<file path="config.mk">
export PLATFORM = ihp-sg13g2
export DESIGN_NAME = mem_port_arbiter_flat
export DESIGN_NICKNAME = d
export VERILOG_FILES = /design/src/rtl/mem_port_arbiter_pkg.sv /design/src/rtl/mem_port_arbiter_if.sv /design/src/rtl/mem_port_arbiter_lat_counter.sv /design/src/rtl/mem_port_arbiter.sv /design/src/flat_wrapper.sv
export SDC_FILE = /design/constraint.sdc
export NUM_CORES = 1
export LEC_CHECK = 0
export ABC_AREA = 1
export BUFFER_PORTS_ARGS = -buffer_cell sg13g2_buf_2
export CELL_PAD_IN_SITES_DETAIL_PLACEMENT = 1
export CELL_PAD_IN_SITES_GLOBAL_PLACEMENT = 1
export CORE_MARGIN = 22
export CORE_UTILIZATION = 38
export DETAILED_ROUTE_END_ITERATION = 8
export GPL_ROUTABILITY_DRIVEN = 0
export MAX_ROUTING_LAYER = Metal4
export PLACE_DENSITY = 0.9
export SYNTH_ARGS = -nofsm -noshare
export SYNTH_HDL_FRONTEND = slang
export SYNTH_SLANG_ARGS = --single-unit
</file>
<file path="constraint.sdc">
create_clock -name clk -period 1.8 [get_ports clk]
set_clock_uncertainty 0.05 [all_clocks]
set_input_delay 0.09 -clock clk [delete_from_list [all_inputs] [get_ports clk]]
set_output_delay 0.09 -clock clk [all_outputs]
set_load 0.1 [all_outputs]
</file>
<file path="src/rtl/mem_port_arbiter_pkg.sv">
// mem_port_arbiter_pkg: FSM state encodings, owner codes and latency bounds for the memory port arbiter.
package mem_port_arbiter_pkg;
  localparam logic [1:0] S_IDLE  = 2'd0;
  localparam logic [1:0] S_ISSUE = 2'd1;
  localparam logic [1:0] S_WAIT  = 2'd2;
  localparam logic [1:0] S_DONE  = 2'd3;
  localparam logic OWN_IF = 1'b0;
  localparam logic OWN_DM = 1'b1;
  localparam int MEM_LAT_MIN = 1;
  localparam int MEM_LAT_MAX = 15;
  function automatic int clamp_lat(input int lat);
    return lat < MEM_LAT_MIN ? MEM_LAT_MIN : lat > MEM_LAT_MAX ? MEM_LAT_MAX : lat;
  endfunction
endpackage

</file>
<file path="src/rtl/mem_port_arbiter_if.sv">
// mem_port_arbiter_if: fetch, data and memory-side signals of the shared memory port.
interface mem_port_arbiter_if #(
  parameter int ADDR_W = 16,
  parameter int DATA_W = 16
);
  logic              if_req;
  logic [ADDR_W-1:0] if_addr;
  logic [DATA_W-1:0] if_rdata;
  logic              if_valid;
  logic              if_stall;
  logic              dm_req;
  logic              dm_we;
  logic              dm_byte;
  logic [ADDR_W-1:0] dm_addr;
  logic [DATA_W-1:0] dm_wdata;
  logic [DATA_W-1:0] dm_rdata;
  logic              dm_valid;
  logic              dm_stall;
  logic              mem_en;
  logic              mem_we;
  logic              mem_byte;
  logic [ADDR_W-1:0] mem_addr;
  logic [DATA_W-1:0] mem_wdata;
  logic [DATA_W-1:0] mem_rdata;
  logic              busy;
  modport master (
    output if_req, if_addr, dm_req, dm_we, dm_byte, dm_addr, dm_wdata, mem_rdata,
    input  if_rdata, if_valid, if_stall, dm_rdata, dm_valid, dm_stall,
           mem_en, mem_we, mem_byte, mem_addr, mem_wdata, busy
  );
  modport slave (
    input  if_req, if_addr, dm_req, dm_we, dm_byte, dm_addr, dm_wdata, mem_rdata,
    output if_rdata, if_valid, if_stall, dm_rdata, dm_valid, dm_stall,
           mem_en, mem_we, mem_byte, mem_addr, mem_wdata, busy
  );
endinterface

</file>
<file path="src/rtl/mem_port_arbiter_lat_counter.sv">
// arb_lat_counter: loadable down-counter with zero flag that times the memory WAIT phase.
module arb_lat_counter #(
  parameter int W = 4
) (
  input  logic         clk,
  input  logic         rst,
  input  logic         load,
  input  logic         dec,
  input  logic [W-1:0] load_val,
  output logic         zero
);
  logic [W-1:0] cnt;
  always_ff @(posedge clk or posedge rst) begin
    if (rst) cnt <= '0;
    else if (load) cnt <= load_val;
    else if (dec && cnt != '0) cnt <= cnt - 1'b1;
  end
  assign zero = cnt == '0;
endmodule

</file>
<file path="src/rtl/mem_port_arbiter.sv">
// mem_port_arbiter: shares one single-ported memory between fetch and data requesters, one access in flight.
// Define ARB_STARVE_GUARD_EN to force a fetch grant after STARVE_LIMIT consecutive contended data wins.
module mem_port_arbiter
  import mem_port_arbiter_pkg::*;
#(
  parameter int ADDR_W       = 16,
  parameter int DATA_W       = 16,
  parameter int MEM_LAT      = 2,
  parameter int STARVE_LIMIT = 4
) (
  input logic               clk,
  input logic               rst,
  mem_port_arbiter_if.slave bus
);
  localparam int LAT = clamp_lat(MEM_LAT);
  logic [1:0] state;
  logic       owner;
  logic       we_l;
  logic       flushed;
  logic       grant_if;
  logic       owner_req;
  logic       kill;
  logic       lat_zero;
  assign owner_req = owner == OWN_DM ? bus.dm_req : bus.if_req;
  assign kill      = flushed | ~owner_req;
  assign bus.busy     = state != S_IDLE;
  assign bus.if_stall = bus.if_req & ~bus.if_valid & ~rst;
  assign bus.dm_stall = bus.dm_req & ~bus.dm_valid & ~rst;
`ifdef ARB_STARVE_GUARD_EN
  logic [3:0] starve_cnt;
  assign grant_if = bus.if_req & (~bus.dm_req | starve_cnt == 4'(STARVE_LIMIT));
  always_ff @(posedge clk or posedge rst) begin
    if (rst) starve_cnt <= '0;
    else if (state == S_IDLE && (bus.if_req || bus.dm_req))
      starve_cnt <= grant_if ? 4'd0 : bus.if_req ? starve_cnt + 4'd1 : starve_cnt;
  end
`else
  assign grant_if = bus.if_req & ~bus.dm_req;
`endif
  arb_lat_counter #(.W(4)) u_lat (
    .clk      (clk),
    .rst      (rst),
    .load     (state == S_ISSUE),
    .dec      (state == S_WAIT),
    .load_val (4'(LAT - 1)),
    .zero     (lat_zero)
  );
  always_ff @(posedge clk or posedge rst) begin
    if (rst) begin
      state         <= S_IDLE;
      owner         <= OWN_IF;
      we_l          <= 1'b0;
      flushed       <= 1'b0;
      bus.mem_en    <= 1'b0;
      bus.mem_we    <= 1'b0;
      bus.mem_byte  <= 1'b0;
      bus.mem_addr  <= '0;
      bus.mem_wdata <= '0;
      bus.if_valid  <= 1'b0;
      bus.dm_valid  <= 1'b0;
      bus.if_rdata  <= '0;
      bus.dm_rdata  <= '0;
    end else begin
      bus.mem_en    <= 1'b0;
      bus.mem_we    <= 1'b0;
      bus.mem_byte  <= 1'b0;
      bus.mem_addr  <= '0;
      bus.mem_wdata <= '0;
      bus.if_valid  <= 1'b0;
      bus.dm_valid  <= 1'b0;
      case (state)
        S_IDLE: if (bus.if_req || bus.dm_req) begin
          state         <= S_ISSUE;
          owner         <= grant_if ? OWN_IF : OWN_DM;
          we_l          <= ~grant_if & bus.dm_we;
          flushed       <= 1'b0;
          bus.mem_en    <= 1'b1;
          bus.mem_we    <= ~grant_if & bus.dm_we;
          bus.mem_byte  <= ~grant_if & bus.dm_byte;
          bus.mem_addr  <= grant_if ? bus.if_addr : bus.dm_addr;
          bus.mem_wdata <= grant_if ? '0 : bus.dm_wdata;
        end
        S_ISSUE: begin
          state   <= S_WAIT;
          flushed <= kill;
        end
        S_WAIT: begin
          flushed <= kill;
          if (lat_zero) begin
            state <= S_DONE;
            if (!kill) begin
              if (owner == OWN_IF) begin
                bus.if_rdata <= bus.mem_rdata;
                bus.if_valid <= 1'b1;
              end else begin
                bus.dm_valid <= 1'b1;
                if (!we_l) bus.dm_rdata <= bus.mem_rdata;
              end
            end
          end
        end
        S_DONE: state <= S_IDLE;
      endcase
    end
  end
endmodule

</file>
<file path="src/flat_wrapper.sv">
// flat-port wrapper written by rule: the top's interface ports become plain ports
module mem_port_arbiter_flat import mem_port_arbiter_pkg::*;
#(
  parameter int ADDR_W       = 16,
  parameter int DATA_W       = 16,
  parameter int MEM_LAT      = 2,
  parameter int STARVE_LIMIT = 4
)
  (clk, rst, bus_if_req, bus_if_addr, bus_dm_req, bus_dm_we, bus_dm_byte, bus_dm_addr, bus_dm_wdata, bus_mem_rdata, bus_if_rdata, bus_if_valid, bus_if_stall, bus_dm_rdata, bus_dm_valid, bus_dm_stall, bus_mem_en, bus_mem_we, bus_mem_byte, bus_mem_addr, bus_mem_wdata, bus_busy);
  mem_port_arbiter_if #(.ADDR_W(ADDR_W), .DATA_W(DATA_W)) bus_i ();
  input logic clk;
  input logic rst;
  input wire logic [$bits(bus_i.if_req)-1:0] bus_if_req;
  input wire logic [$bits(bus_i.if_addr)-1:0] bus_if_addr;
  input wire logic [$bits(bus_i.dm_req)-1:0] bus_dm_req;
  input wire logic [$bits(bus_i.dm_we)-1:0] bus_dm_we;
  input wire logic [$bits(bus_i.dm_byte)-1:0] bus_dm_byte;
  input wire logic [$bits(bus_i.dm_addr)-1:0] bus_dm_addr;
  input wire logic [$bits(bus_i.dm_wdata)-1:0] bus_dm_wdata;
  input wire logic [$bits(bus_i.mem_rdata)-1:0] bus_mem_rdata;
  output wire logic [$bits(bus_i.if_rdata)-1:0] bus_if_rdata;
  output wire logic [$bits(bus_i.if_valid)-1:0] bus_if_valid;
  output wire logic [$bits(bus_i.if_stall)-1:0] bus_if_stall;
  output wire logic [$bits(bus_i.dm_rdata)-1:0] bus_dm_rdata;
  output wire logic [$bits(bus_i.dm_valid)-1:0] bus_dm_valid;
  output wire logic [$bits(bus_i.dm_stall)-1:0] bus_dm_stall;
  output wire logic [$bits(bus_i.mem_en)-1:0] bus_mem_en;
  output wire logic [$bits(bus_i.mem_we)-1:0] bus_mem_we;
  output wire logic [$bits(bus_i.mem_byte)-1:0] bus_mem_byte;
  output wire logic [$bits(bus_i.mem_addr)-1:0] bus_mem_addr;
  output wire logic [$bits(bus_i.mem_wdata)-1:0] bus_mem_wdata;
  output wire logic [$bits(bus_i.busy)-1:0] bus_busy;
  assign bus_i.if_req = bus_if_req;
  assign bus_i.if_addr = bus_if_addr;
  assign bus_i.dm_req = bus_dm_req;
  assign bus_i.dm_we = bus_dm_we;
  assign bus_i.dm_byte = bus_dm_byte;
  assign bus_i.dm_addr = bus_dm_addr;
  assign bus_i.dm_wdata = bus_dm_wdata;
  assign bus_i.mem_rdata = bus_mem_rdata;
  assign bus_if_rdata = bus_i.if_rdata;
  assign bus_if_valid = bus_i.if_valid;
  assign bus_if_stall = bus_i.if_stall;
  assign bus_dm_rdata = bus_i.dm_rdata;
  assign bus_dm_valid = bus_i.dm_valid;
  assign bus_dm_stall = bus_i.dm_stall;
  assign bus_mem_en = bus_i.mem_en;
  assign bus_mem_we = bus_i.mem_we;
  assign bus_mem_byte = bus_i.mem_byte;
  assign bus_mem_addr = bus_i.mem_addr;
  assign bus_mem_wdata = bus_i.mem_wdata;
  assign bus_busy = bus_i.busy;
  mem_port_arbiter #(.ADDR_W(ADDR_W), .DATA_W(DATA_W), .MEM_LAT(MEM_LAT), .STARVE_LIMIT(STARVE_LIMIT)) u_core (.clk(clk), .rst(rst), .bus(bus_i));
endmodule
</file>
==> After elaboration in Yosys (flattened, before gate mapping) <==
Index checks and enable logic that the tools add are counted.
{ "totals": {"regBits": 78, "input_bits": 70, "output_inout_bits": 72, "wordCells": 80} }
{ "op_classes": {"add_sub_neg": 1, "n_eq_ne": 5, "mux": 29, "bitwise_logic": 17, "n_reduce_logical": 14} }
{ "op_table": {"columns": ["cell", "n"], "rows": [
  ["$mux W16", 6],
  ["$mux W1", 17],
  ["$not A1 Y1", 9],
  ["$mux W4", 2],
  ["$pmux W2 S4", 1],
  ["$and A1 B1 Y1", 7],
  ["$reduce_and A2 Y1", 3],
  ["$reduce_bool A2 Y1", 3],
  ["$reduce_and A5 Y1", 1],
  ["$eq A2 B2 Y1 const B", 2],
  ["$logic_not A4 Y1", 1],
  ["$mux W2", 2],
  ["$ne A2 B1 Y1 const B", 2],
  ["$reduce_and A4 Y1", 1],
  ["$reduce_bool A4 Y1", 1],
  ["$sub A4 B1 Y4 const B", 1],
  ["$eq A2 B1 Y1 const B", 1],
  ["$logic_not A2 Y1", 1],
  ["$pmux W1 S2", 1],
  ["$reduce_or A2 Y1", 1],
  ["$logic_and A1 B1 Y1", 1],
  ["$logic_or A1 B1 Y1", 1],
  ["$or A1 B1 Y1", 1]
]} }

==> Longest topological paths before layout <==
Gate-level depths: netlist (run 1).
{ "depth": {"depth_word": 6, "depth_mapped": 8, "ltp_nobuf": 7} }

==> Hierarchy <==
Synthesis (run 1) repeated with hierarchy kept, for this count alone.
{ "unflattened": {"hier_cells": 329, "hier_area_um2": 5820.6} }
{ "by_module_without_submodules": {"columns": ["module", "instances", "cells_per_inst", "area_per_inst_um2", "seq_area_each_um2"], "rows": [
  ["mem_port_arbiter", 1, 291, 5343.4, 3625.2],
  ["arb_lat_counter", 1, 38, 477.2, 196.0]
]} }

==> Least setup slack after synthesis (run 1) <==
No wires, ideal clock.
{ "synth_timing": {"path_kind": "register to output", "start": "register, netlist name u_core.bus.dm_valid", "end": "output bus_dm_stall", "t_arrival_ps": 1423, "slack_ps": 237, "stages_incl_launch_ff": 2, "n_path_buf": 0, "path_cell_list": "dfrbpq_1 > nor3_1"} }
{ "synth_between": {"elab_chain_len": 3} }
{ "synth_lines": {"columns": ["item", "line", "text"], "rows": [
  ["$not A1 Y1", "mem_port_arbiter.sv:28", "assign bus.dm_stall = bus.dm_req & ~bus.dm_valid & ~rst;"],
  ["$and A1 B1 Y1 (2 in a row)", "mem_port_arbiter.sv:28", null],
  ["to (decl)", "flat_wrapper.sv:26", "output wire logic [$bits(bus_i.dm_stall)-1:0] bus_dm_stall;"]
]} }
No other way between the ends.

==> Final worst setup path (run 1) <==
{ "layout_timing": {"start": "register u_core.state[1]", "end": "register, netlist name u_core.bus.mem_addr[1]"} }
{ "layout_between": {"elab_chain_len": 2} }
{ "layout_lines": {"columns": ["item", "line", "text"], "rows": [
  ["from (decl)", "mem_port_arbiter.sv:16", "logic [1:0] state;"],
  ["from (signal assigned)", "mem_port_arbiter.sv:50", "state <= S_IDLE;"],
  ["from (signal assigned)", "mem_port_arbiter.sv:73", "state <= S_ISSUE;"],
  ["from (signal assigned)", "mem_port_arbiter.sv:84", "state <= S_WAIT;"],
  ["$logic_not A2 Y1", "mem_port_arbiter.sv:71", "case (state)"],
  ["$mux W16", "mem_port_arbiter.sv:71", null]
]} }
No other way between the ends.
A chain may end at the register's enable or synchronous reset.

==> results of run 1 <==
## worst register-to-register path, stage by stage, from the launching register on
cell and delay (ps):
sg13g2_dfrbpq_1 200, sg13g2_nor2_1 100, sg13g2_inv_1 80, sg13g2_nor2_2 120
sg13g2_buf_1 190, sg13g2_buf_2 170, sg13g2_nand2_1 100, sg13g2_o21ai_1 90
sg13g2_dlygate4sd3_1 420
## worst paths after layout
check                                           end
max reg2reg                  u_core.bus.mem_addr[1]
min reg2reg                     u_core.u_lat.cnt[3]
min in group clk           u_core.bus.mem_wdata[13]
max in group asynchronous    u_core.bus.if_rdata[0]
min                         u_core.bus.dm_rdata[13]
max                          u_core.bus.mem_addr[1]
## per-stage QoR
stage | instance area (um^2) | std cells | setup WS [ps]
after CTS | 8528 | 553 | 276.7
after detailed placement | 7014 | 466 | 437.4
after global routing | 8529 | 553 | 63.04
after floorplan | 5665 | 307 | 97.58
final | 8529 | 553 | 165.6
after global placement | 7014 | 466 | 558.1
## registers in the layout, summed over array words and instances, names as in the netlist
signal,count
u_core.bus.mem_wdata,16
u_core.bus.mem_addr,16
u_core.bus.mem_en,1
u_core.flushed,1
u_core.owner,1
u_core.bus.dm_rdata,16
u_core.bus.if_valid,1
u_core.bus.mem_we,1
u_core.bus.if_rdata,16
u_core.bus.mem_byte,1
u_core.u_lat.cnt,4
u_core.we_l,1
u_core.state,2
u_core.bus.dm_valid,1
## timing repair
item | in CTS | in global routing
gates resized for setup | 0 | 1
endpoints found under the setup margin | 0 | 1
hold buffers | 68 | 0
hold endpoints to repair | 69 | 0
## cells by family (layout without fill, tap and decap cells)
family	after synthesis	in the layout	share of synthesized area, %
XOR/XNOR	2	2	0.5125
flip-flops	78	78	67.46
AO/OA/AOI/OAI	40	40	6.534
buffers and inverters	60	306	7.271
AND/OR/NAND/NOR	127	127	18.23
## layout make-up
class | count | share of cell area [%]
Timing Repair Buffer | 238 | 30.55
Clock buffer | 17 | 4.595
Inverter | 49 | 3.148
Clock inverter | 2 | 0.1276
Multi-Input combinational cell | 169 | 16.78
Sequential cell | 78 | 44.80
## layout by cell type (no fill, tap or decap)
cell type             netlist  layout
sg13g2_a21o_1               2       2
sg13g2_buf_1                4      26
sg13g2_buf_2                1     144
sg13g2_buf_4                4       1
sg13g2_buf_8                2      16
sg13g2_dfrbpq_1            78      78
sg13g2_dlygate4sd3_1        0      68
sg13g2_inv_1               48      50
sg13g2_inv_2                1       1
sg13g2_nand2_1             70      70
sg13g2_nand2_2              1       1
sg13g2_nand2b_1             1       1
sg13g2_nand3_1             24      24
sg13g2_nand4_1              1       1
sg13g2_nor2_1               5       5
sg13g2_nor2_2               2       2
sg13g2_nor2b_1             18      18
sg13g2_nor3_1               3       3
sg13g2_nor3_2               1       1
sg13g2_nor4_1               1       1
sg13g2_o21ai_1             38      38
sg13g2_xnor2_1              2       2
## layer usage
| metal | share of wire [%] | vias up | track usage, % |
|---|---|---|---|
| Metal5 | 0 | - | - |
| Metal4 | 2.0 | 0 | 0.1628 |
| Metal3 | 40 | 55 | 11.89 |
| Metal2 | 58 | 1367 | 23.43 |
| Metal1 | - | 1517 | - |
## power by group
group | switching (mW) | internal [mW]
Sequential | 0.180 | 3.06
Clock | 0.440 | 0.672
Combinational | 2.11 | 0.624
==> summary.md, run 1 <==
The run finished, with violations left. The checks that failed: fanout limit. The top cell type by area accounts for 67.46% of the synthesized area. Traced cell by cell, the critical path runs through nor2_1 > inv_1 > nor2_2 > buf_1 > buf_2 > nand2_1 > o21ai_1 > dlygate4sd3_1. Final total power: 7.086 mW.

The core occupancy in the finished layout is 57.84%, and the fraction of layout instances using a drive strength above 1 is 30.02%. The final count of hold timing violations is 0, and the area used by multi-input combinational logic is 1432 um^2. Critical path capture point type: a flop. The cell area that synthesis handed to floorplanning was 5665 um^2. For the core outline area, the log shows 14750 um^2. VDD sags by at most 14.49 mV. From synthesis to final layout, the design area changed by 50.58%. The tools report the initial antenna violation count as 0. The count of buffers added on input and output ports is 141.

The analysis attributes to cell leakage a power of 403.1 nW. The logs give 21 for the number of distinct standard cells referenced by the synthesized netlist and 0 for the antenna diode count. For this run the aggregate overflow at the end of global routing stands at 0. In this run the vertical extent of the chip is 166.1 um.

First element of the critical path: u_core.state[1]. The commonest cells after synthesis are sg13g2_dfrbpq_1, sg13g2_nand2_1, sg13g2_inv_1. The run gives 330 ps as the clock insertion delay at the later pin of the skew report. The library cell with the highest instance count after synthesis is sg13g2_dfrbpq_1.

The via count of the routed design came out at 2939. The slowest stage of the critical path belongs to the cell sg13g2_dlygate4sd3_1. Global routing consumed, over all layers together, 11.83% of the routing resources.

After synthesis, the cell types taking the most area are sg13g2_dfrbpq_1, sg13g2_nand2_1, sg13g2_o21ai_1. For the HPWL after detailed placement, the log shows 12000 um. In this run the number of H-tree levels came out at 4. After detailed routing, the average wire length per cell comes to 31.14 um. The pre-antenna-repair detailed-routing pass consisted of 4 iterations.

The first global-routing pass estimated 25780 um of wire. The kind of critical path is flop to flop. The pin count of the biggest net entering global routing was 17; the final critical-path required period was 1634 ps. The logs give 0 for the number of violations of the max-capacitance limit and 6892 um for the sum of Metal3 wire segment lengths after detailed routing. In the final design database the tool counted 623 nets.

The sequential cells in the finished layout cover a total of 3821 um^2. The actual slew at the worst max-slew pin is 237.9 ps, and the clock slew at the register clock pins of the worst setup and hold paths is 30 ps. TritonCTS created 17 clock buffers. Pin placement for this block handled 142 I/O pins. The chip width was 166.1 um. Required time of the critical path: 1960 ps. After detailed routing, the Metal4 layer carries 337 um of wire. The post-detailed-route DRC marker count was 0; the maximum count of clock buffers along a single path was 2. The cell family contributing the most delay on the critical path is buffers and inverters.

Summing the sequential cell areas from Yosys gives 67.46% of the chip area. For the initial standard-cell utilization of the core, the log shows 38.41%. The areal power density over the cells works out to 830.7 nW/um^2. Hold is met by 16.67 ps. Data arrives at the worst endpoint at 1800 ps.

For this design, the sink count on the clock tree is 78. In the routed layout, each cell is associated on average with a via count of 5.315. Setup total negative slack on the finished layout was measured at 0 ps. For this block, the routed nets add up to 17220 um of wire.

Flip-flop and latch count after synthesis: 78. In the synthesized netlist the dominant register cell turns out to be sg13g2_dfrbpq_1. The tools report the post-CTS setup-driven buffer insertion count as 0. The max-fanout violation count is 1, and the number of violations reported at the end of detailed-routing iteration 0 is 105. For the number of standard-cell rows in the floorplan, the log shows 32. The layout has 953 filler cells. Summed over all instances, the cell type with the most area after synthesis is sg13g2_dfrbpq_1.

The length of routed wiring on Metal2 is 9989 um. The tree is rooted in a sg13g2_buf_4. On the worst path, the slowest cell contributes a delay of 420 ps. The number of instances in the synthesized netlist is 307. Along the worst path, the maximum fanout reaches 8. The path class of the lowest-slack min-delay path is input port to asynchronous set/reset pin. Once detail routing completed, the nets flagged for antenna violations numbered 0. Setup violations remaining at the end of the flow were counted as 0. After layout, the worst path uses 90.80% of the clock period.

Based on the critical path, the design can be clocked at up to 611.8 MHz. The run gives 377 as the synthesized netlist net count. Measured against its own limit, the worst slew margin works out to 90.51%. Setup repair after global routing left no endpoint under its margin. The depth of the most critical reg-to-reg path is 8, and the critical path buffer and inverter count is 4. Number of synthesis warnings: 1. Reg-to-reg startpoint: u_core.state[1]. Each instance of the synthesized netlist takes up on average 18.45 um^2. The number of global-route vias before repair was 3165; the tap cell count was 0.

For flop-to-flop paths, the worst setup slack is 170 ps. Counting buffers and inverters, the worst setup path is 8 cells deep. The die area is 27590 um^2.

The critical path startpoint category is a flop. TritonCTS built the clock tree. For the number of pins exceeding their max-slew limit in the final report, the log shows 0.
(Power assumes the default switching activity.)
==> run 2: changes to the inputs <==
--- a/config.mk
+++ b/config.mk
@@ -17,4 +17,5 @@
 export PLACE_DENSITY = 0.9
 export SYNTH_ARGS = -nofsm -noshare
 export SYNTH_HDL_FRONTEND = slang
+export SYNTH_HIERARCHICAL = 1
 export SYNTH_SLANG_ARGS = --single-unit
==> run 2 against run 1 <==
  * The flow still finishes with violations (fanout limit)
  * Via count grew 5.9%
  * Register-to-register slack barely moved
  * Area after synthesis is 2.8% higher
  * Critical path depth down 1
  * First-iteration DRC count up 55%
  * Wire length hardly changed
==> summary.md, run 2 <==
The die area was 28150 um^2 (+2.0%). The number of cells in the design after placement is 490 (+5.2%), and the total global-route track usage is 11.62% (-0.22 points). The areal power density over the cells came out at 833.2 nW/um^2 (+0.29%).

The remaining antenna violation count after routing was 0 (unchanged); the proportion of netlist area held by the largest area contributor was 65.65% (-1.8 points). The fraction of layout instances using a drive strength above 1 works out to 29.69% (-0.33 points). In the synthesized netlist the dominant register cell turns out to be sg13g2_dfrbpq_1. Boundary pin count: 142 (unchanged).

The final cycle utilization of the critical path came out at 91.61% (+0.80 points). TritonCTS built the clock tree. Sorting the synthesized cells by how often they occur yields sg13g2_nand2_1, sg13g2_dfrbpq_1, sg13g2_nand3_1. The mean area per synthesized cell was 17.69 um^2 (-4.1%). The number of sinks handled by clock tree synthesis is 78 (unchanged), and the hold path depth is 4. The fill cell total of the finished layout is 992 (+4.1%), and the cell leakage power is 393.8 nW (-2.3%).

The largest fanout on the critical path is 8 (unchanged), and the number of pins exceeding their max-slew limit in the final report is 0 (unchanged). For the final-layout setup total negative slack, the log shows 0 ps (unchanged). Ranked by total cell area, the synthesized netlist is headed by sg13g2_dfrbpq_1, sg13g2_nand2_1, sg13g2_nand3_1. The required time of the critical path was 1950 ps (about the same); the final total power was 7.282 mW (+2.8%). The depth of the most critical reg-to-reg path was 7 (-1); the final critical-path required period was 1649 ps (+14.48 ps). The run gives 4 (unchanged) as the H-tree level count.

The maximum count of clock buffers along a single path is 2 (unchanged). In the layout the commonest cells are sg13g2_buf_2, sg13g2_nand2_1, sg13g2_dfrbpq_1. The checks that failed: fanout limit.

The flip-flop and latch count after synthesis is 78 (unchanged). The biggest area consumer among synthesized cells is sg13g2_dfrbpq_1. The run gives 329 (+7.2%) as the number of instances in the synthesized netlist. The number of buffers created by CTS was 17 (unchanged); the layout overhead on the synthesized area was 50.16%. The post-synth design cell area is 5821 um^2 (+2.8%). Leaving out fill and tap cells, the most frequent cell in the layout is sg13g2_buf_2. For the worst relative slew slack, the log shows 85.99% (-4.5 points). The wire length of the first global-routing pass came out at 25860 um (+0.28%).

The initial standard-cell utilization of the core is 39.01% (+0.60 points), and the chip width is 167.8 um (+1.0%). The logs give 6 (+2) for the number of search-and-repair iterations in the first detailed-routing pass and 0 (unchanged) for the final count of hold timing violations. The run gives 0 (unchanged) as the tap cell count. Maximum clock frequency: 606.5 MHz (-0.88%). The run gives 0 (unchanged) as the initial antenna violation count.

Master cell of the clock root buffer: sg13g2_buf_4. Max-fanout violation count: 1 (unchanged). The sequential cell area in the final layout is 3821 um^2 (unchanged), and the die height is 167.8 um (+1.0%).

For the aggregate routed wire length, the log shows 17230 um (about the same). The tools report the post-synthesis sequential area ratio as 65.65% (-1.8 points). The flow ran to the end, but the final reports show violations.

The tools report the antenna diode count as 0 (unchanged). The tools report the number of nets in the final layout as 646 (+3.7%). Setup repair after global routing left no endpoint under its margin.

The tools report the number of endpoints failing setup at the final stage as 0 (unchanged). For the arrival time reported for the critical path endpoint, the log shows 1800 ps (about the same). The area used by multi-input combinational logic is 1687 um^2 (+18%), and the number of violations of the max-capacitance limit is 0 (unchanged). The tools report the worst-case vdd ir drop as 9.739 mV (-33%). Quantity of I/O buffers inserted on ports: 141 (unchanged).

The mean number of vias per cell was 5.405 (+1.7%); the number of global-route vias before repair was 3323 (+5.0%). The final cell count without fillers is 576 (+4.2%). The actual slew at the worst max-slew pin was 351.3 ps (+113.4 ps). The HPWL after detailed placement was 12300 um (+2.5%). The path class of the lowest-slack min-delay path was input port to flop. The critical path capture point type was a flop. Average routed wire per standard cell: 29.92 um (-3.9%). The number of distinct standard cells referenced by the synthesized netlist came out at 23 (+9.5%). The via count of the routed design was 3113 (+5.9%); the number of standard-cell rows in the floorplan was 32 (unchanged). Core outline area: 14920 um^2 (+1.2%).

Core occupancy in the finished layout: 58.57% (+0.74 points). The worst setup path is launched from a flop. Clock insertion delay at the later pin of the skew report: 320 ps (about the same). The total congestion overflow was 0 (unchanged).

The tools report the number of synthesis warnings as 5 (+4). The pin count of the biggest net entering global routing is 17 (unchanged), and the number of violations reported at the end of detailed-routing iteration 0 is 163 (+55%). The clock slew at the register clock pins of the worst setup and hold paths works out to 30 ps (about the same). The post-detailed-route DRC marker count was 0 (unchanged). The critical path is of the flop to flop type.

The library cell with the highest instance count after synthesis was sg13g2_nand2_1.
[run 2: power breakdown]
| group | switching, mW | internal (mW) | total, mW |
|---|---|---|---|
| Clock | 0.443 | 0.671 | 1.11 |
| Sequential | 0.186 | 3.10 | 3.29 |
| Combinational | 2.20 | 0.676 | 2.88 |
[run 2: repair_timing]
item                                    4_1_cts  5_1_grt
gates resized for setup                       0        1
endpoints found under the setup margin        0        6
endpoints found under the hold margin        67        5
setup buffers                                 0        0
hold buffers                                 66        1
[run 2: per-stage QoR]
stage          hold slack [ps]  area, um^2  setup WS (ps)
2_1_floorplan            130.1        5835          164.3
3_3_place_gp             193.9        7239          484.9
3_5_place_dp             195.5        7239          391.9
4_1_cts                  2.485        8720          163.8
5_1_grt                  33.14        8740          48.25
6_report                 36.99        8740          151.1
[run 2: logic make-up (layout without fill, tap and decap cells)]
kind of cell,count (synthesis),count (layout),synth area share [%]
XOR/XNOR,2,2,0.4988
AO/OA/AOI/OAI,27,27,4.333
other,2,4,0.2494
buffers and inverters,48,293,5.175
AND/OR/NAND/NOR,172,172,24.10
flip-flops,78,78,65.65
[run 2: worst paths after layout]
path	start	slack (ps)	end
max	u_core/state[1]	150	u_core/bus.mem_addr[5]
min	bus_if_req	40	u_core/flushed
max reg2reg	u_core/state[1]	150	u_core/bus.mem_addr[5]
min reg2reg	u_core/bus.dm_rdata[14]	240	u_core/bus.dm_rdata[14]
max in group asynchronous	rst	1070	u_core/bus.dm_rdata[13]
min in group asynchronous	rst	50	u_core/u_lat/cnt[2]
[run 2: layout make-up]
cell class / count / area share, %
Multi-Input combinational cell: 201 / 19.31
Clock inverter: 2 / 0.1246
Clock buffer: 17 / 4.484
Inverter: 36 / 2.263
Timing Repair Buffer: 238 / 29.77
Tie cell: 4 / 0.3322
Sequential cell: 78 / 43.72
[run 2: critical path, cell delays in order, from the launching register on]
cell	delay, ps
sg13g2_dfrbpq_1	210
sg13g2_nor2_1	160
sg13g2_nand2_2	160
sg13g2_inv_1	150
sg13g2_buf_1	200
sg13g2_nand2_1	110
sg13g2_o21ai_1	70
sg13g2_dlygate4sd3_1	410
[run 2: metal layers]
layer	vias to the layer above	wire length, um	global-route usage [%]
Metal3	78	6560	11.59
Metal1	1586	-	-
Metal2	1449	10240	23.02
Metal5	-	0	-
Metal4	0	428	0.2408
==> run 3: changes to the inputs <==
--- a/config.mk
+++ b/config.mk
@@ -5,12 +5,11 @@
 export SDC_FILE = /design/constraint.sdc
 export NUM_CORES = 1
 export LEC_CHECK = 0
-export ABC_AREA = 1
-export BUFFER_PORTS_ARGS = -buffer_cell sg13g2_buf_2
+export BUFFER_PORTS_ARGS = -buffer_cell sg13g2_buf_4
 export CELL_PAD_IN_SITES_DETAIL_PLACEMENT = 1
 export CELL_PAD_IN_SITES_GLOBAL_PLACEMENT = 1
 export CORE_MARGIN = 22
-export CORE_UTILIZATION = 38
+export CORE_UTILIZATION = 39
 export DETAILED_ROUTE_END_ITERATION = 8
 export GPL_ROUTABILITY_DRIVEN = 0
 export MAX_ROUTING_LAYER = Metal4
==> run 3 against run 2 <==
  * The run still ends with fanout limit unresolved
  * Setup slack worse by 31 ps
  * Non-clock buffer count up 1
  * First-iteration DRC count down 31%
  * Wire length down 8.1%
  * Final cell count down 14%
  * Global-route usage down 0.26 points
  * Largest power group unchanged
==> summary.md, run 3 <==
The path class of the lowest-slack min-delay path is input port to flop. The sequential cell area in the final layout is 3821 um^2 (unchanged), and the worst-case vdd ir drop is 14.72 mV (+51%). For the initial antenna violation count, the log shows 0 (unchanged). The critical path buffer and inverter count is 2 (-1). Number of search-and-repair iterations in the first detailed-routing pass: 4 (-2). The critical register-to-register path endpoint was u_core/bus.if_rdata[2].

The number of nets in the final layout was 565 (-13%). The final cell area excluding filler cells came out at 9306 um^2 (+6.5%). Biggest area consumer among synthesized cells: sg13g2_dfrbpq_1. The actual slew at the worst max-slew pin is 450.6 ps (+99.33 ps), and the cell depth of the worst setup path is 6 (-1).

The fraction of layout instances using a drive strength above 1 came out at 33.94% (+4.3 points). Master of the slowest instance on the critical path: sg13g2_nand4_1. The worst setup path is of the flop to flop kind. Number of distinct standard cells referenced by the synthesized netlist: 30 (+30%).

The checks that failed: fanout limit. The chip width works out to 164.1 um (-2.2%). The average routed wire per standard cell is 32.00 um (+7.0%), and the proportion of netlist area held by the largest area contributor is 67.98% (+2.3 points). For the number of violations of the max-capacitance limit, the log shows 0 (unchanged). The number of instances in the synthesized netlist was 246 (-25%).

The number of standard-cell rows in the floorplan was 31 (-3.1%); the cell leakage power was 342.9 nW (-13%). The max-fanout violation count came out at 1 (unchanged). In this run the most critical hold path is launched from bus_dm_wdata[4].

The antenna diode count was 0 (unchanged); the largest fanout on the critical path was 6 (-2). The depth of the most critical reg-to-reg path was 6 (-1); the aggregate routed wire length was 15840 um (-8.1%). The run finished, with violations left. Post-detailed-placement cell area: 7720 um^2 (+6.6%). The worst setup path is captured at a flop.

The areal power density over the cells was 765.7 nW/um^2 (-8.1%). Broken down by cell family, the worst path's largest delay share belongs to simple AND/OR/NAND/NOR gates. The tools report the clock insertion delay at the later pin of the skew report as 330 ps (about the same). The total global-route track usage was 11.35% (-0.26 points). For the required time of the critical path, the log shows 1970 ps (+20 ps). The H-tree level count came out at 4 (unchanged).

The hold path depth is 3 (-1), and the final count of hold timing violations is 0 (unchanged). The tools report the number of synthesis warnings as 5 (unchanged). Mean area per synthesized cell: 22.85 um^2 (+29%). Primary flip-flop cell chosen by synthesis mapping: sg13g2_dfrbpq_1.

Among all cell types in the netlist, the one instantiated most often is sg13g2_dfrbpq_1. The post-detailed-route DRC marker count came out at 0 (unchanged). The post-synthesis sequential area ratio was 67.98% (+2.3 points); the clock slew at the register clock pins of the worst setup and hold paths was 40 ps (about the same). Traced cell by cell, the critical path runs through or4_1 > inv_1 > nor2b_1 > nand4_1 > buf_2 > mux2_1. In the layout the commonest cells are sg13g2_buf_4, sg13g2_dfrbpq_1, sg13g2_dlygate4sd3_1. Total congestion overflow: 0 (unchanged). The tools report the reg-to-reg startpoint as u_core/u_lat/cnt[1].

The final critical-path required period is 1679 ps (+30.58 ps), and the HPWL after detailed placement is 11610 um (-5.6%). In the synthesized netlist, the cells that appear most often are sg13g2_dfrbpq_1, sg13g2_mux2_1, sg13g2_inv_1. The tools report the maximum count of clock buffers along a single path as 2 (unchanged). The mean number of vias per cell is 5.400 (about the same), and the via count of the routed design is 2673 (-14%). For the number of buffers created by CTS, the log shows 17 (unchanged).

Number of endpoints failing setup at the final stage: 0 (unchanged). The flip-flop and latch count after synthesis is 78 (unchanged), and the final cycle utilization of the critical path is 93.30% (+1.7 points). For the worst relative slew slack, the log shows 82.03% (-4.0 points). The number of global-route vias before repair was 2908 (-12%); the number of sinks handled by clock tree synthesis was 78 (unchanged).

The largest stage delay on the critical path is 430 ps (+20 ps). The arrival time reported for the critical path endpoint is 1850 ps (+50 ps), and the quantity of I/O buffers inserted on ports is 141 (unchanged). The area growth from synthesis to layout is 65.56%.

The post-synth design cell area came out at 5621 um^2 (-3.4%). The fill cell total of the finished layout came out at 793 (-20%). Setup repair after global routing left no endpoint under its margin.

The logs give 9572 um (-6.6%) for the length of routed wiring on Metal2 and 0 (unchanged) for the tap cell count. The die height came out at 164.1 um (-2.2%). The worst setup path is launched from a flop. The initial standard-cell utilization of the core was 40.13% (+1.1 points). The remaining antenna violation count after routing is 0 (unchanged), and the maximum clock frequency is 595.4 MHz (-1.8%). The run gives 14010 um^2 (-6.1%) as the core outline area. The worst reg-to-reg setup slack is 120 ps (-30 ps).

In the post-synthesis netlist, the biggest area contributors are sg13g2_dfrbpq_1, sg13g2_mux2_1, sg13g2_o21ai_1. The final-layout setup total negative slack was 0 ps (unchanged); the die area was 26910 um^2 (-4.4%). TritonCTS built the clock tree. The wire length of the first global-routing pass was 23480 um (-9.2%). Amount of wire on Metal4 after detailed routing: 152 um (-64%). The number of pins exceeding their max-slew limit in the final report came out at 0 (unchanged). The path with the worst hold slack has its endpoint at u_core/bus.mem_wdata[4]. The sum of Metal3 wire segment lengths after detailed routing came out at 6117 um (-6.8%). The number of violations reported at the end of detailed-routing iteration 0 is 113 (-31%), and the boundary pin count is 142 (unchanged). The pin count of the biggest net entering global routing is 17 (unchanged). The most common library cell in the layout ignoring fill and taps is sg13g2_buf_4.

Master cell of the clock root buffer: sg13g2_buf_4. For the area used by multi-input combinational logic, the log shows 1493 um^2 (-12%).
run 3: cell types whose count changed after synthesis, moves of 3 or more:
cell	previous run	this run
sg13g2_buf_1	6	3
sg13g2_and2_1	0	19
sg13g2_mux2_1	0	32
sg13g2_buf_8	0	3
sg13g2_nor2_1	8	1
sg13g2_nor2b_1	20	6
sg13g2_nand2_1	93	5
sg13g2_nor3_1	2	5
sg13g2_nand3_1	39	19
sg13g2_nand2_2	4	0
sg13g2_inv_1	35	27
run 3: cell type report:
| cell class | count | share of cell area [%] |
|---|---|---|
| inverter | 27 | 1.579 |
| sequential | 78 | 41.06 |
| multi-input combinational | 128 | 16.05 |
| clock inverter | 2 | 0.1170 |
| clock buffer | 17 | 4.211 |
| tie | 4 | 0.3120 |
| timing repair buffer | 239 | 36.67 |
run 3: timing repair:
item,CTS,global route
hold buffers,70,0
endpoints found under the setup margin,0,12
setup buffers,0,4
hold endpoints to repair,75,0
resized for setup,0,1
run 3: worst max path at each step:
stage | from | end | slack, ps
2_1_floorplan | rst | u_core/bus.dm_rdata[0] | 160
3_3_place_gp | u_core/u_lat/cnt[1] | u_core/bus.if_rdata[6] | 270
3_5_place_dp | u_core/u_lat/cnt[1] | u_core/bus.if_rdata[3] | 200
4_1_cts | u_core/state[1] | u_core/bus.mem_addr[14] | 30
5_1_grt | u_core/u_lat/cnt[1] | u_core/bus.if_rdata[6] | 20
6_report | u_core/u_lat/cnt[1] | u_core/bus.if_rdata[2] | 120
run 3: stage by stage:
step | total power [mW] | hold slack [ps] | worst slack [ps] | instances | utilization [%]
finish | 7.126 | 228.0 | 120.5 | 495 | 66.45
global route | 7.360 | 207.4 | 21.93 | 495 | 66.45
CTS | 7.124 | 219.1 | 26.20 | 491 | 66.16
detailed placement | 5.832 | 192.3 | 200.1 | 402 | 55.12
global placement | 5.771 | 190.3 | 268.2 | 402 | 55.12
floorplan | 5.034 | 126.5 | 164.3 | 248 | -
run 3: per-layer routing:
| layer | part of all wire [%] | GRT usage, % |
|---|---|---|
| Metal4 | 0.96 | 0 |
| Metal3 | 39 | 11.25 |
| Metal2 | 60 | 22.84 |
| Metal5 | 0 | - |
run 3: cells by family (layout without fill, tap and decap cells):
| kind of cell | count (synthesis) | count (layout) | synth area share [%] |
|---|---|---|---|
| buffers and inverters | 38 | 285 | 5.261 |
| and+or+nand+nor | 68 | 68 | 11.43 |
| AOI/OAI and AO/OA | 28 | 28 | 4.744 |
| DFF | 78 | 78 | 67.98 |
| other | 2 | 4 | 0.2582 |
| muxes | 32 | 32 | 10.33 |
run 3: where the power goes:
part | switching (mW) | internal, mW
Clock | 0.440 | 0.673
Sequential | 0.194 | 3.03
Combinational | 1.88 | 0.914
run 3: worst min-delay path: stages:
cell                  delay [ps]
sg13g2_dlygate4sd3_1         360
sg13g2_buf_4                  70
sg13g2_and2_1                 60
